--- config.mk ---
export PLATFORM = ihp-sg13g2
export DESIGN_NAME = hazard_scoreboard
export DESIGN_NICKNAME = d
export VERILOG_FILES = /design/src/rtl/hazard_scoreboard.sv
export SDC_FILE = /design/constraint.sdc
export NUM_CORES = 1
export LEC_CHECK = 0
export BUFFER_PORTS_ARGS = -buffer_cell sg13g2_buf_2
export CAP_MARGIN = 20
export CORE_MARGIN = 18
export CORE_UTILIZATION = 40
export DETAILED_ROUTE_END_ITERATION = 12
export PLACE_DENSITY = 0.6
export SYNTH_ARGS = -nofsm -noshare
export SYNTH_HDL_FRONTEND = slang
export SYNTH_SLANG_ARGS = --single-unit
--- constraint.sdc ---
create_clock -name clk -period 3.15 [get_ports clk]
set_input_delay 0.4725 -clock clk [delete_from_list [all_inputs] [get_ports clk]]
set_output_delay 0.4725 -clock clk [all_outputs]
set_load 0.02 [all_outputs]
--- src/rtl/hazard_scoreboard.sv ---
// ============================================================================
//  Module   : hazard_scoreboard
//  Brief    : Per-register pending-write scoreboard for the 5-stage in-order
//             core. Tracks fixed-latency results with a countdown and
//             variable-latency results with an UNK tag cleared by done_vld.
//             Drives fetch/decode stall and decode/execute flush.
//  Options  : HZ_PERF_EN adds saturating performance counters
//             (perf_raw_cyc, perf_busy_cyc, perf_flush_cnt).
//  Revision : 1.0 - initial release
// ============================================================================
`default_nettype none

module hazard_scoreboard #(
    parameter int REG_AW = 5,
    parameter int LAT_W  = 3,
    parameter int PERF_W = 32
) (
    input  logic                   clk,
    input  logic                   rst,
    input  logic [REG_AW-1:0]      rs1d,
    input  logic [REG_AW-1:0]      rs2d,
    input  logic                   rs1_used,
    input  logic                   rs2_used,
    input  logic [REG_AW-1:0]      rdd,
    input  logic                   regwrtd,
    input  logic [LAT_W-1:0]       latd,
    input  logic                   validd,
    input  logic                   pcsrce,
    input  logic                   busy,
    input  logic                   done_vld,
    input  logic [REG_AW-1:0]      done_rd,
    output logic                   stallf,
    output logic                   stalld,
    output logic                   flushd,
    output logic                   flushe,
    output logic [(2**REG_AW)-1:0] sb_pend
`ifdef HZ_PERF_EN
    ,
    output logic [PERF_W-1:0]      perf_raw_cyc,
    output logic [PERF_W-1:0]      perf_busy_cyc,
    output logic [PERF_W-1:0]      perf_flush_cnt
`endif
);

    localparam int               NREG  = 2**REG_AW;
    localparam logic [LAT_W-1:0] c_unk = '1;
    localparam logic [LAT_W-1:0] c_one = LAT_W'(1);

    logic [NREG-1:0]  r_pend;
    logic [LAT_W-1:0] r_cnt [NREG];
    logic [NREG-1:0]  w_pend_nxt;
    logic [LAT_W-1:0] w_cnt_nxt [NREG];

    logic w_raw;
    logic w_waw;
    logic w_hz;
    logic w_stall;
    logic w_issue;

    // Hazard detection against the current scoreboard contents
    always_comb begin
        w_raw = validd && ((rs1_used && (rs1d != '0) && r_pend[rs1d]) ||
                           (rs2_used && (rs2d != '0) && r_pend[rs2d]));
        // Only an UNK writer can be overtaken by a later fixed-latency write,
        // so a second writer must wait for its completion strobe.
        w_waw = validd && regwrtd && (rdd != '0) && r_pend[rdd] &&
                (r_cnt[rdd] == c_unk);
        w_hz    = w_raw || w_waw;
        w_stall = w_hz || busy;
        w_issue = validd && !w_stall && !pcsrce;
    end

    // Pipeline control; forced quiet while reset is asserted
    always_comb begin
        stallf = !rst && w_stall;
        stalld = !rst && w_stall;
        flushe = !rst && ((w_hz && !busy) || pcsrce);
        flushd = !rst && pcsrce;
    end

    // Next-state per entry: countdown, then completion, then issue (issue wins)
    always_comb begin
        for (int i = 0; i < NREG; i++) begin
            w_pend_nxt[i] = r_pend[i];
            w_cnt_nxt[i]  = r_cnt[i];
            if (r_pend[i] && (r_cnt[i] != '0) && (r_cnt[i] != c_unk)) begin
                w_cnt_nxt[i] = r_cnt[i] - c_one;
                if (r_cnt[i] == c_one) begin
                    w_pend_nxt[i] = 1'b0;
                end
            end
            if (done_vld && (done_rd == REG_AW'(i)) && (r_cnt[i] == c_unk)) begin
                w_pend_nxt[i] = 1'b0;
            end
            if (w_issue && regwrtd && (rdd == REG_AW'(i)) && (latd != '0)) begin
                w_pend_nxt[i] = 1'b1;
                w_cnt_nxt[i]  = latd;
            end
            // x0 is hard-wired and never tracked
            if (i == 0) begin
                w_pend_nxt[i] = 1'b0;
                w_cnt_nxt[i]  = '0;
            end
        end
    end

    // Scoreboard state registers
    always_ff @(posedge clk or posedge rst) begin
        if (rst) begin
            r_pend <= '0;
            for (int i = 0; i < NREG; i++) begin
                r_cnt[i] <= '0;
            end
        end else begin
            r_pend <= w_pend_nxt;
            for (int i = 0; i < NREG; i++) begin
                r_cnt[i] <= w_cnt_nxt[i];
            end
        end
    end

    assign sb_pend = r_pend;

`ifdef HZ_PERF_EN
    logic [PERF_W-1:0] r_perf_raw;
    logic [PERF_W-1:0] r_perf_busy;
    logic [PERF_W-1:0] r_perf_flush;

    // Saturating event counters
    always_ff @(posedge clk or posedge rst) begin
        if (rst) begin
            r_perf_raw   <= '0;
            r_perf_busy  <= '0;
            r_perf_flush <= '0;
        end else begin
            if (w_hz && !busy && (r_perf_raw != '1)) begin
                r_perf_raw <= r_perf_raw + PERF_W'(1);
            end
            if (busy && (r_perf_busy != '1)) begin
                r_perf_busy <= r_perf_busy + PERF_W'(1);
            end
            if (pcsrce && (r_perf_flush != '1)) begin
                r_perf_flush <= r_perf_flush + PERF_W'(1);
            end
        end
    end

    assign perf_raw_cyc   = r_perf_raw;
    assign perf_busy_cyc  = r_perf_busy;
    assign perf_flush_cnt = r_perf_flush;
`endif

endmodule

`default_nettype wire

==> results of run 1 <==
-- cell type report --
cell class | count | area [um2]
timing repair buffer | 125 | 1034
inverter | 102 | 557.0
tie | 1 | 7.258
clock inverter | 4 | 21.77
multi-input combinational | 717 | 8210
sequential | 124 | 6075
clock buffer | 49 | 1504
fill | 2470 | 23270
-- synth_stat cells --
library cell / number
a21oi_1: 88
a21oi_2: 1
a221oi_1: 4
a22oi_1: 2
and2_1: 8
and3_1: 1
and4_1: 1
buf_1: 64
buf_16: 3
buf_2: 41
buf_4: 33
buf_8: 10
dfrbpq_1: 124
inv_1: 102
mux2_1: 108
mux4_1: 30
nand2_1: 166
nand2b_1: 3
nand3_1: 59
nand3b_1: 1
nand4_1: 49
nor2_1: 15
nor2_2: 2
nor2b_1: 44
nor2b_2: 2
nor3_1: 10
nor3_2: 1
nor4_1: 2
nor4_2: 2
o21ai_1: 117
or3_1: 1
tielo: 1
-- final timing paths --
| check | slack [ns] | cells past startpoint | to | from |
|---|---|---|---|---|
| setup / recovery | 0.45 | 11 | flushe | rdd[1] |
| hold / removal | 0.35 | 2 | r_cnt[64] | latd[1] |
| setup reg to reg | 0.96 | 9 | r_cnt[33] | sb_pend[14] |
| hold reg to reg | 0.38 | 2 | sb_pend[29] | sb_pend[29] |
| max in group asynchronous | 1.75 | 6 | r_cnt[3] | rst |
| min in group asynchronous | 0.39 | 2 | r_cnt[82] | rst |
-- cell families after synthesis --
| logic type | count (synthesis) | share of synthesized area, % |
|---|---|---|
| buffers and inverters | 253 | 13.56 |
| AO/OA/AOI/OAI | 212 | 11.82 |
| flip-flops | 124 | 36.74 |
| AND/OR/NAND/NOR | 367 | 19.07 |
| multiplexers | 138 | 18.76 |
| other | 1 | 0.04389 |
-- power breakdown --
part           switching, mW  total [mW]  internal [mW]
clock                  0.615        2.12           1.51
combinational          0.292       0.552          0.260
sequential             0.159        2.51           2.35
total                   1.07        5.19           4.12
-- sequential cells by signal, summed over array words and instances, names as in the netlist --
register / flops
sb_pend: 31
r_cnt: 93
-- critical path, delay by kind of cell --
| family | cells | cell delay [ns] |
|---|---|---|
| muxes | 1 | 0.21 |
| buffers and inverters | 3 | 0.51 |
| AOI/OAI and AO/OA | 2 | 0.26 |
| and+or+nand+nor | 5 | 0.78 |
-- per-layer routing --
metal	global-route usage, %	wire length (um)	vias to the layer above
Metal1	-	-	3880
Metal4	0.3970	1530	2
Metal3	13.92	16640	202
Metal5	0	33	-
Metal2	20.13	18070	3567
-- layout by cell type, fill, tap and decap left out, drive strengths merged, types with 30 or more instances in the layout --
cell type  instances
a21oi             89
buf              174
dfrbpq           124
inv              106
mux2             108
mux4              30
nand2            166
nand3             59
nand4             49
nor2b             46
o21ai            117
-- per-stage QoR --
step / power (mW) / util [%] / cells / setup WS (ns) / area (um2)
2_1_floorplan: 2.940 / - / 1095 / 0.7912 / 16540
4_1_cts: 5.194 / 42.80 / 1122 / 0.4729 / 17410
3_5_place_dp: 3.078 / 39.05 / 1069 / 0.4769 / 15880
3_3_place_gp: 3.068 / 39.05 / 1069 / 0.4914 / 15880
6_report: 5.188 / 42.80 / 1122 / 0.4516 / 17410
5_1_grt: 5.354 / 42.80 / 1122 / 0.3028 / 17410
==> reports/results.ini, run 1 <==
[die]
die_y_um = 239.3
fp-row-count = 53
core_area_um2 = 40680
dieArea_um2 = 57270
die_w_um = 239.3
nWellTaps = 0
ios = 68
start_util_pct = 40.65

[logic_synthesis]
yosysSeqAreaShare_pct = 36.74
syn_inst = 1095
synth.distinct_cells = 32
syn-num-nets = 1127
synth_area_leader_cell = dfrbpq_1
syn_area_um2 = 16530
yosysTopAreaCellShare_pct = 36.74
yosys_warnings = 1
ys_ff_latch = 124
avgSynthCellArea_um2 = 15.10
ys_top_cells_by_area = dfrbpq_1, mux2_1, nand2_1, mux4_1, o21ai_1

[finish]
drive_above_1_share_pct = 11.41
nNetsFinal = 1152
n_antenna_cell = 0
syn_to_final_growth_pct = 5.289

[clock_tree]
cts_hold_buf = 0
cts_buffer_depth = 3
post_cts.repair.setup_buffers = 0
cts_inserted_buffers = 49
cts_resized = 0
clock_latency_ns = 0.38
clock_sinks = 124
clkTransAtPathRegs_ns = 0.02
root_buffer = buf_8
htreeDepth = 5
tritoncts = built

[setup_path]
cp_slowest_cell = nand3_1
cp_cell_sequence = buf_2 > buf_1 > nand3_1 > o21ai_1 > mux4_1 > nor2_1 > nor4_1 > nand3_1 > and2_1 > o21ai_1 > buf_2
cp_max_fo = 8
start_kind = input port
cp.arrival_ns = 2.23
end_kind = output pin
critical_path.max_stage_delay_ns = 0.27
required_ns = 2.68
worstSetupPathType = in2out

[place]
portBuffers = 66
dp_hpwl_um = 27920
gp_congestion = 0.4834

[global_routing]
grt_max_degree = 17
antenna_found_initial = 0
track_usage_pct = 8.437
overflow = 0
grt_pass1_wl_um = 54940
grt_pass1_vias = 7632

[sta]
whs_ns = 0.3517
hold_viol = 0
max_freq_mhz = 370.6
rsz0062_at_grt = false
slew_violations = 0
slew_headroom_pct = 72.36
worst_slew_pin_slew_ns = 0.6930
post-route-period-util_pct = 85.66
fin_tns_setup_ns = 0
setup_violations = 0
layout_min_cycle_time_ns = 2.698
fin_skew_ns = 0.01124
drv_fanout = 1

[run]
cap_viol_max_count = 0

[route]
post_drt_wl_per_cell_um = 32.33
num_vias = 7651
drc = 0
drtAntennaViolNets = 0
vias_per_cell = 6.819
drt_iter0_drc = 429
first_pass_iters = 4
wl_um = 36270

[run_status]
violations = max-fanout violations
status = finished with violations

[pwr]
power.density_nw_per_um2 = 298.0
cellLeakagePower_nw = 1552
irDropWorstVdd_uv = 7502

[hold_path]
hold_class = in2reg

Power figures use the tool's default switching activity.
==> run 2, diff against run 1 <==
--- a/config.mk
+++ b/config.mk
@@ -9,6 +9,7 @@
 export CAP_MARGIN = 20
 export CORE_MARGIN = 18
 export CORE_UTILIZATION = 40
+export CTS_BUF_LIST = sg13g2_buf_16
 export DETAILED_ROUTE_END_ITERATION = 12
 export PLACE_DENSITY = 0.6
 export SYNTH_ARGS = -nofsm -noshare
==> reports/results.ini, run 2 (synthesized netlist as in run 1, its figures left out) <==
[clock_tree]
cts_hold_buf = 0
root_buffer = buf_16
clock_sinks = 124
cts_inserted_buffers = 49
htreeDepth = 5
clock_latency_ns = 0.30
tritoncts = built
cts_buffer_depth = 3
post_cts.repair.setup_buffers = 0
clkTransAtPathRegs_ns = 0.02
cts_resized = 0

[sta]
worst_slew_pin_slew_ns = 0.7026
post-route-period-util_pct = 86.99
max_freq_mhz = 364.9
fin_tns_setup_ns = 0
whs_ns = 0.3744
fin_skew_ns = 0.02198
hold_viol = 0
setup_violations = 0
rsz0062_at_grt = false
slew_violations = 0
slew_headroom_pct = 71.98
drv_fanout = 1
layout_min_cycle_time_ns = 2.740

[global_routing]
grt_pass1_vias = 7651
antenna_found_initial = 0
overflow = 0
track_usage_pct = 8.506
grt_pass1_wl_um = 55330
grt_max_degree = 17

[die]
die_y_um = 239.3
die_w_um = 239.3
core_area_um2 = 40680
dieArea_um2 = 57270
start_util_pct = 40.65
nWellTaps = 0
fp-row-count = 53
ios = 68

[finish]
drive_above_1_share_pct = 11.41
largest_register_ffs = 93
fin_area_um2 = 18130
final_cell_mix = nand2_1, dfrbpq_1, o21ai_1
nNetsFinal = 1152
layout_commonest_cell = nand2_1
final_cells = 1122
n_antenna_cell = 0
top_register = r_cnt
syn_to_final_growth_pct = 9.635

[place]
portBuffers = 66
dp_hpwl_um = 27920
place_area_um2 = 15880
gp_congestion = 0.4834
post-place-cells = 1069

[setup_path]
cp_slowest_cell = nand3_1
required_ns = 2.68
start_kind = input port
cp_cell_sequence = buf_2 > buf_1 > nand3_1 > o21ai_1 > mux4_1 > nor2_1 > nor4_1 > nand3_1 > and2_1 > o21ai_1 > buf_2
cp.arrival_ns = 2.27
end_kind = output pin
worstSetupPathType = in2out
cp_max_fo = 8
critical_path.max_stage_delay_ns = 0.27

[hold_path]
hold_class = reg2reg

[run]
cap_viol_max_count = 0

[route]
drtAntennaViolNets = 0
drc = 0
post_drt_wl_per_cell_um = 32.51
wl_um = 36470
vias_per_cell = 6.844
first_pass_iters = 5
num_vias = 7679
drt_iter0_drc = 428

[pwr]
irDropWorstVdd_uv = 7425
p_total_mw = 6.061
power.density_nw_per_um2 = 334.3
cellLeakagePower_nw = 1531

[run_status]
status = finished with violations
violations = max-fanout violations

## run 2: changes by cell type in the layout (fill, tap and decap cells not counted)
| cell | change |
|---|---|
| buf_8 | -33 |
| buf_16 | +33 |
## run 2: per-stage QoR
stage	utilization, %	worst slack (ns)
3_5_place_dp	39.05	0.4769
4_1_cts	44.56	0.4725
3_3_place_gp	39.05	0.4914
6_report	44.56	0.4098
2_1_floorplan	-	0.7912
5_1_grt	44.56	0.3019
## run 2: critical path, delay by kind of cell
family,cells,cell delay (ns)
AND/OR/NAND/NOR,5,0.78
buffers and inverters,3,0.52
AO/OA/AOI/OAI,2,0.28
multiplexers,1,0.21
## run 2: power breakdown
group | internal [mW] | switching [mW] | total (mW)
Sequential | 2.36 | 0.159 | 2.52
Combinational | 0.260 | 0.292 | 0.552
Clock | 2.25 | 0.741 | 2.99
## run 2: final cells by class
| type | instances | area [um2] |
|---|---|---|
| Timing Repair Buffer | 125 | 1034 |
| Tie cell | 1 | 7.258 |
| Inverter | 102 | 557.0 |
| Sequential cell | 124 | 6075 |
| Fill cell | 2398 | 22550 |
| Multi-Input combinational cell | 717 | 8210 |
| Clock buffer | 49 | 2223 |
| Clock inverter | 4 | 21.77 |
## run 2: worst paths after layout
check / startpoint / end / slack (ns) / cells after the start
max: rdd[1] / flushe / 0.41 / 11
min: sb_pend[4] / sb_pend[4] / 0.37 / 2
max reg2reg: sb_pend[14] / r_cnt[61] / 1.00 / 10
min reg2reg: sb_pend[4] / sb_pend[4] / 0.37 / 2
max in group asynchronous: rst / r_cnt[3] / 1.68 / 6
min in group asynchronous: rst / r_cnt[82] / 0.49 / 2
## run 2: routing by layer
metal	track usage, %	vias up	routed length (um)
Metal5	0	-	13
Metal4	0.4810	4	1861
Metal3	13.96	238	16740
Metal2	20.30	3556	17860
Metal1	-	3881	-
==> run 3, diff against run 2 <==
--- a/config.mk
+++ b/config.mk
@@ -6,12 +6,12 @@
 export NUM_CORES = 1
 export LEC_CHECK = 0
 export BUFFER_PORTS_ARGS = -buffer_cell sg13g2_buf_2
-export CAP_MARGIN = 20
-export CORE_MARGIN = 18
-export CORE_UTILIZATION = 40
+export CAP_MARGIN = 0
+export CORE_MARGIN = 30
+export CORE_UTILIZATION = 32
 export CTS_BUF_LIST = sg13g2_buf_16
 export DETAILED_ROUTE_END_ITERATION = 12
-export PLACE_DENSITY = 0.6
+export PLACE_DENSITY = 0.5
 export SYNTH_ARGS = -nofsm -noshare
 export SYNTH_HDL_FRONTEND = slang
 export SYNTH_SLANG_ARGS = --single-unit
==> reports/results.ini, run 3 (synthesized netlist as in run 1, its figures left out) <==
[sta]
hold_viol = 0
rsz0062_at_grt = false
setup_violations = 0
worst_slew_pin_slew_ns = 0.6296
post-route-period-util_pct = 90.58
max_freq_mhz = 350.5
drv_fanout = 1
slew_headroom_pct = 74.89
layout_min_cycle_time_ns = 2.853
fin_tns_setup_ns = 0
fin_skew_ns = 0.02964
slew_violations = 0

[finish]
fill_cells = 3292
n_antenna_cell = 0
top_register = r_cnt
layout_commonest_cell = nand2_1
largest_register_ffs = 93
syn_to_final_growth_pct = 9.547
nNetsFinal = 1150
drive_above_1_share_pct = 11.43
fin_util_pct = 35.18
fin_area_um2 = 18110
final_cell_mix = nand2_1, dfrbpq_1, o21ai_1
final_cells = 1120

[clock_tree]
cts_hold_buf = 0
htreeDepth = 5
root_buffer = buf_16
clkTransAtPathRegs_ns = 0.02
post_cts.repair.setup_buffers = 0
clock_latency_ns = 0.31
tritoncts = built
clock_sinks = 124
cts_resized = 0
cts_inserted_buffers = 49
cts_buffer_depth = 3

[global_routing]
track_usage_pct = 6.312
antenna_found_initial = 0
overflow = 0
grt_pass1_wl_um = 58330
grt_pass1_vias = 7553
grt_max_degree = 17

[pwr]
share_seq_of_total_power_pct = 41.4
p_int_mw = 4.868
irDropWorstVdd_uv = 4237
switching_share_pct = 19.93
power_frac_clock_pct = 49.5
p_total_mw = 6.082
cellLeakagePower_nw = 2198
switchingPower_mw = 1.212
pwr-share-comb_pct = 9.1
power.density_nw_per_um2 = 335.8

[route]
drtAntennaViolNets = 0
wl_um = 39560
first_pass_iters = 4
vias_per_cell = 6.813
post_drt_wl_per_cell_um = 35.32
drt_iter0_drc = 393
drc = 0
num_vias = 7630

[setup_path]
cp_max_fo = 8
end_kind = output pin
cp-startpoint = rdd[1]
cp.arrival_ns = 2.38
required_ns = 2.68
r2r_setup_slack_ns = 1.01
worstSetupPathType = in2out
r2r_end = r_cnt[66]
crit_end = stallf
start_kind = input port
r2r-start = sb_pend[12]
reg2reg_depth = 10

[die]
start_util_pct = 32.11
die_w_um = 287.3
fp-row-count = 60
core_area_um2 = 51490
nWellTaps = 0
dieArea_um2 = 82550
die_y_um = 287.3
ios = 68

[place]
gp_congestion = 0.4980
dp_hpwl_um = 30780
place_area_um2 = 15870
portBuffers = 66
post-place-cells = 1067

[hold_path]
hold_class = reg2reg

[run]
cap_viol_max_count = 0

[run_status]
violations = max-fanout violations
status = finished with violations

## run 3: changes by cell type in the layout (fill, tap and decap cells not counted), sizes merged
cell and change:
buf -2
## run 3: power groups by stage
| stage | Combinational (mW) | Sequential [mW] | Clock (mW) |
|---|---|---|---|
| 6_report | 0.555 | 2.52 | 3.01 |
| 5_1_grt | 0.614 | 2.54 | 3.12 |
| 4_1_cts | 0.558 | 2.52 | 3.03 |
| 3_5_place_dp | 0.555 | 2.53 | 0 |
| 3_3_place_gp | 0.549 | 2.53 | 0 |
| 2_1_floorplan | 0.487 | 2.45 | 0 |
## run 3: worst min path at each step
stage / depth (start not counted) / end / from
2_1_floorplan: 3 / sb_pend[29] / r_cnt[6]
3_3_place_gp: 3 / sb_pend[21] / r_cnt[30]
3_5_place_dp: 3 / sb_pend[16] / r_cnt[45]
4_1_cts: 3 / sb_pend[16] / r_cnt[45]
5_1_grt: 2 / r_cnt[17] / latd[2]
6_report: 2 / sb_pend[1] / sb_pend[1]
## run 3: final cells by class
cell class | instances | area [um2] | area share [%]
inverter | 102 | 557.0 | 3.075
clock inverter | 4 | 21.77 | 0.1202
clock buffer | 49 | 2223 | 12.27
sequential | 124 | 6075 | 33.54
multi-input combinational | 717 | 8210 | 45.33
tie | 1 | 7.258 | 0.04007
timing repair buffer | 123 | 1020 | 5.630
## run 3: through the flow
stage	worst slack, ns	hold slack (ns)
3_3_place_gp	0.4147	0.3699
3_5_place_dp	0.3735	0.3718
5_1_grt	0.2438	0.3397
4_1_cts	0.3687	0.3811
6_report	0.2969	0.3711
2_1_floorplan	0.7912	0.3391
## run 3: critical path: stages
cell and delay, ns:
buf_2 0.10, buf_2 0.17, buf_1 0.19, buf_1 0.22, nand3_1 0.12, o21ai_1 0.06
mux4_1 0.19, nor2_1 0.04, nor4_1 0.12, nand3_1 0.27, and2_1 0.20, a21oi_1 0.11
buf_2 0.12
## run 3: per-layer routing
layer	GRT usage [%]	part of all wire, %	up-vias	wire [um]
Metal1	-	-	3862	-
Metal2	15.09	51	3583	20110
Metal3	10.50	46	181	18220
Metal4	0.1101	3.1	4	1209
Metal5	0	0.063	-	25
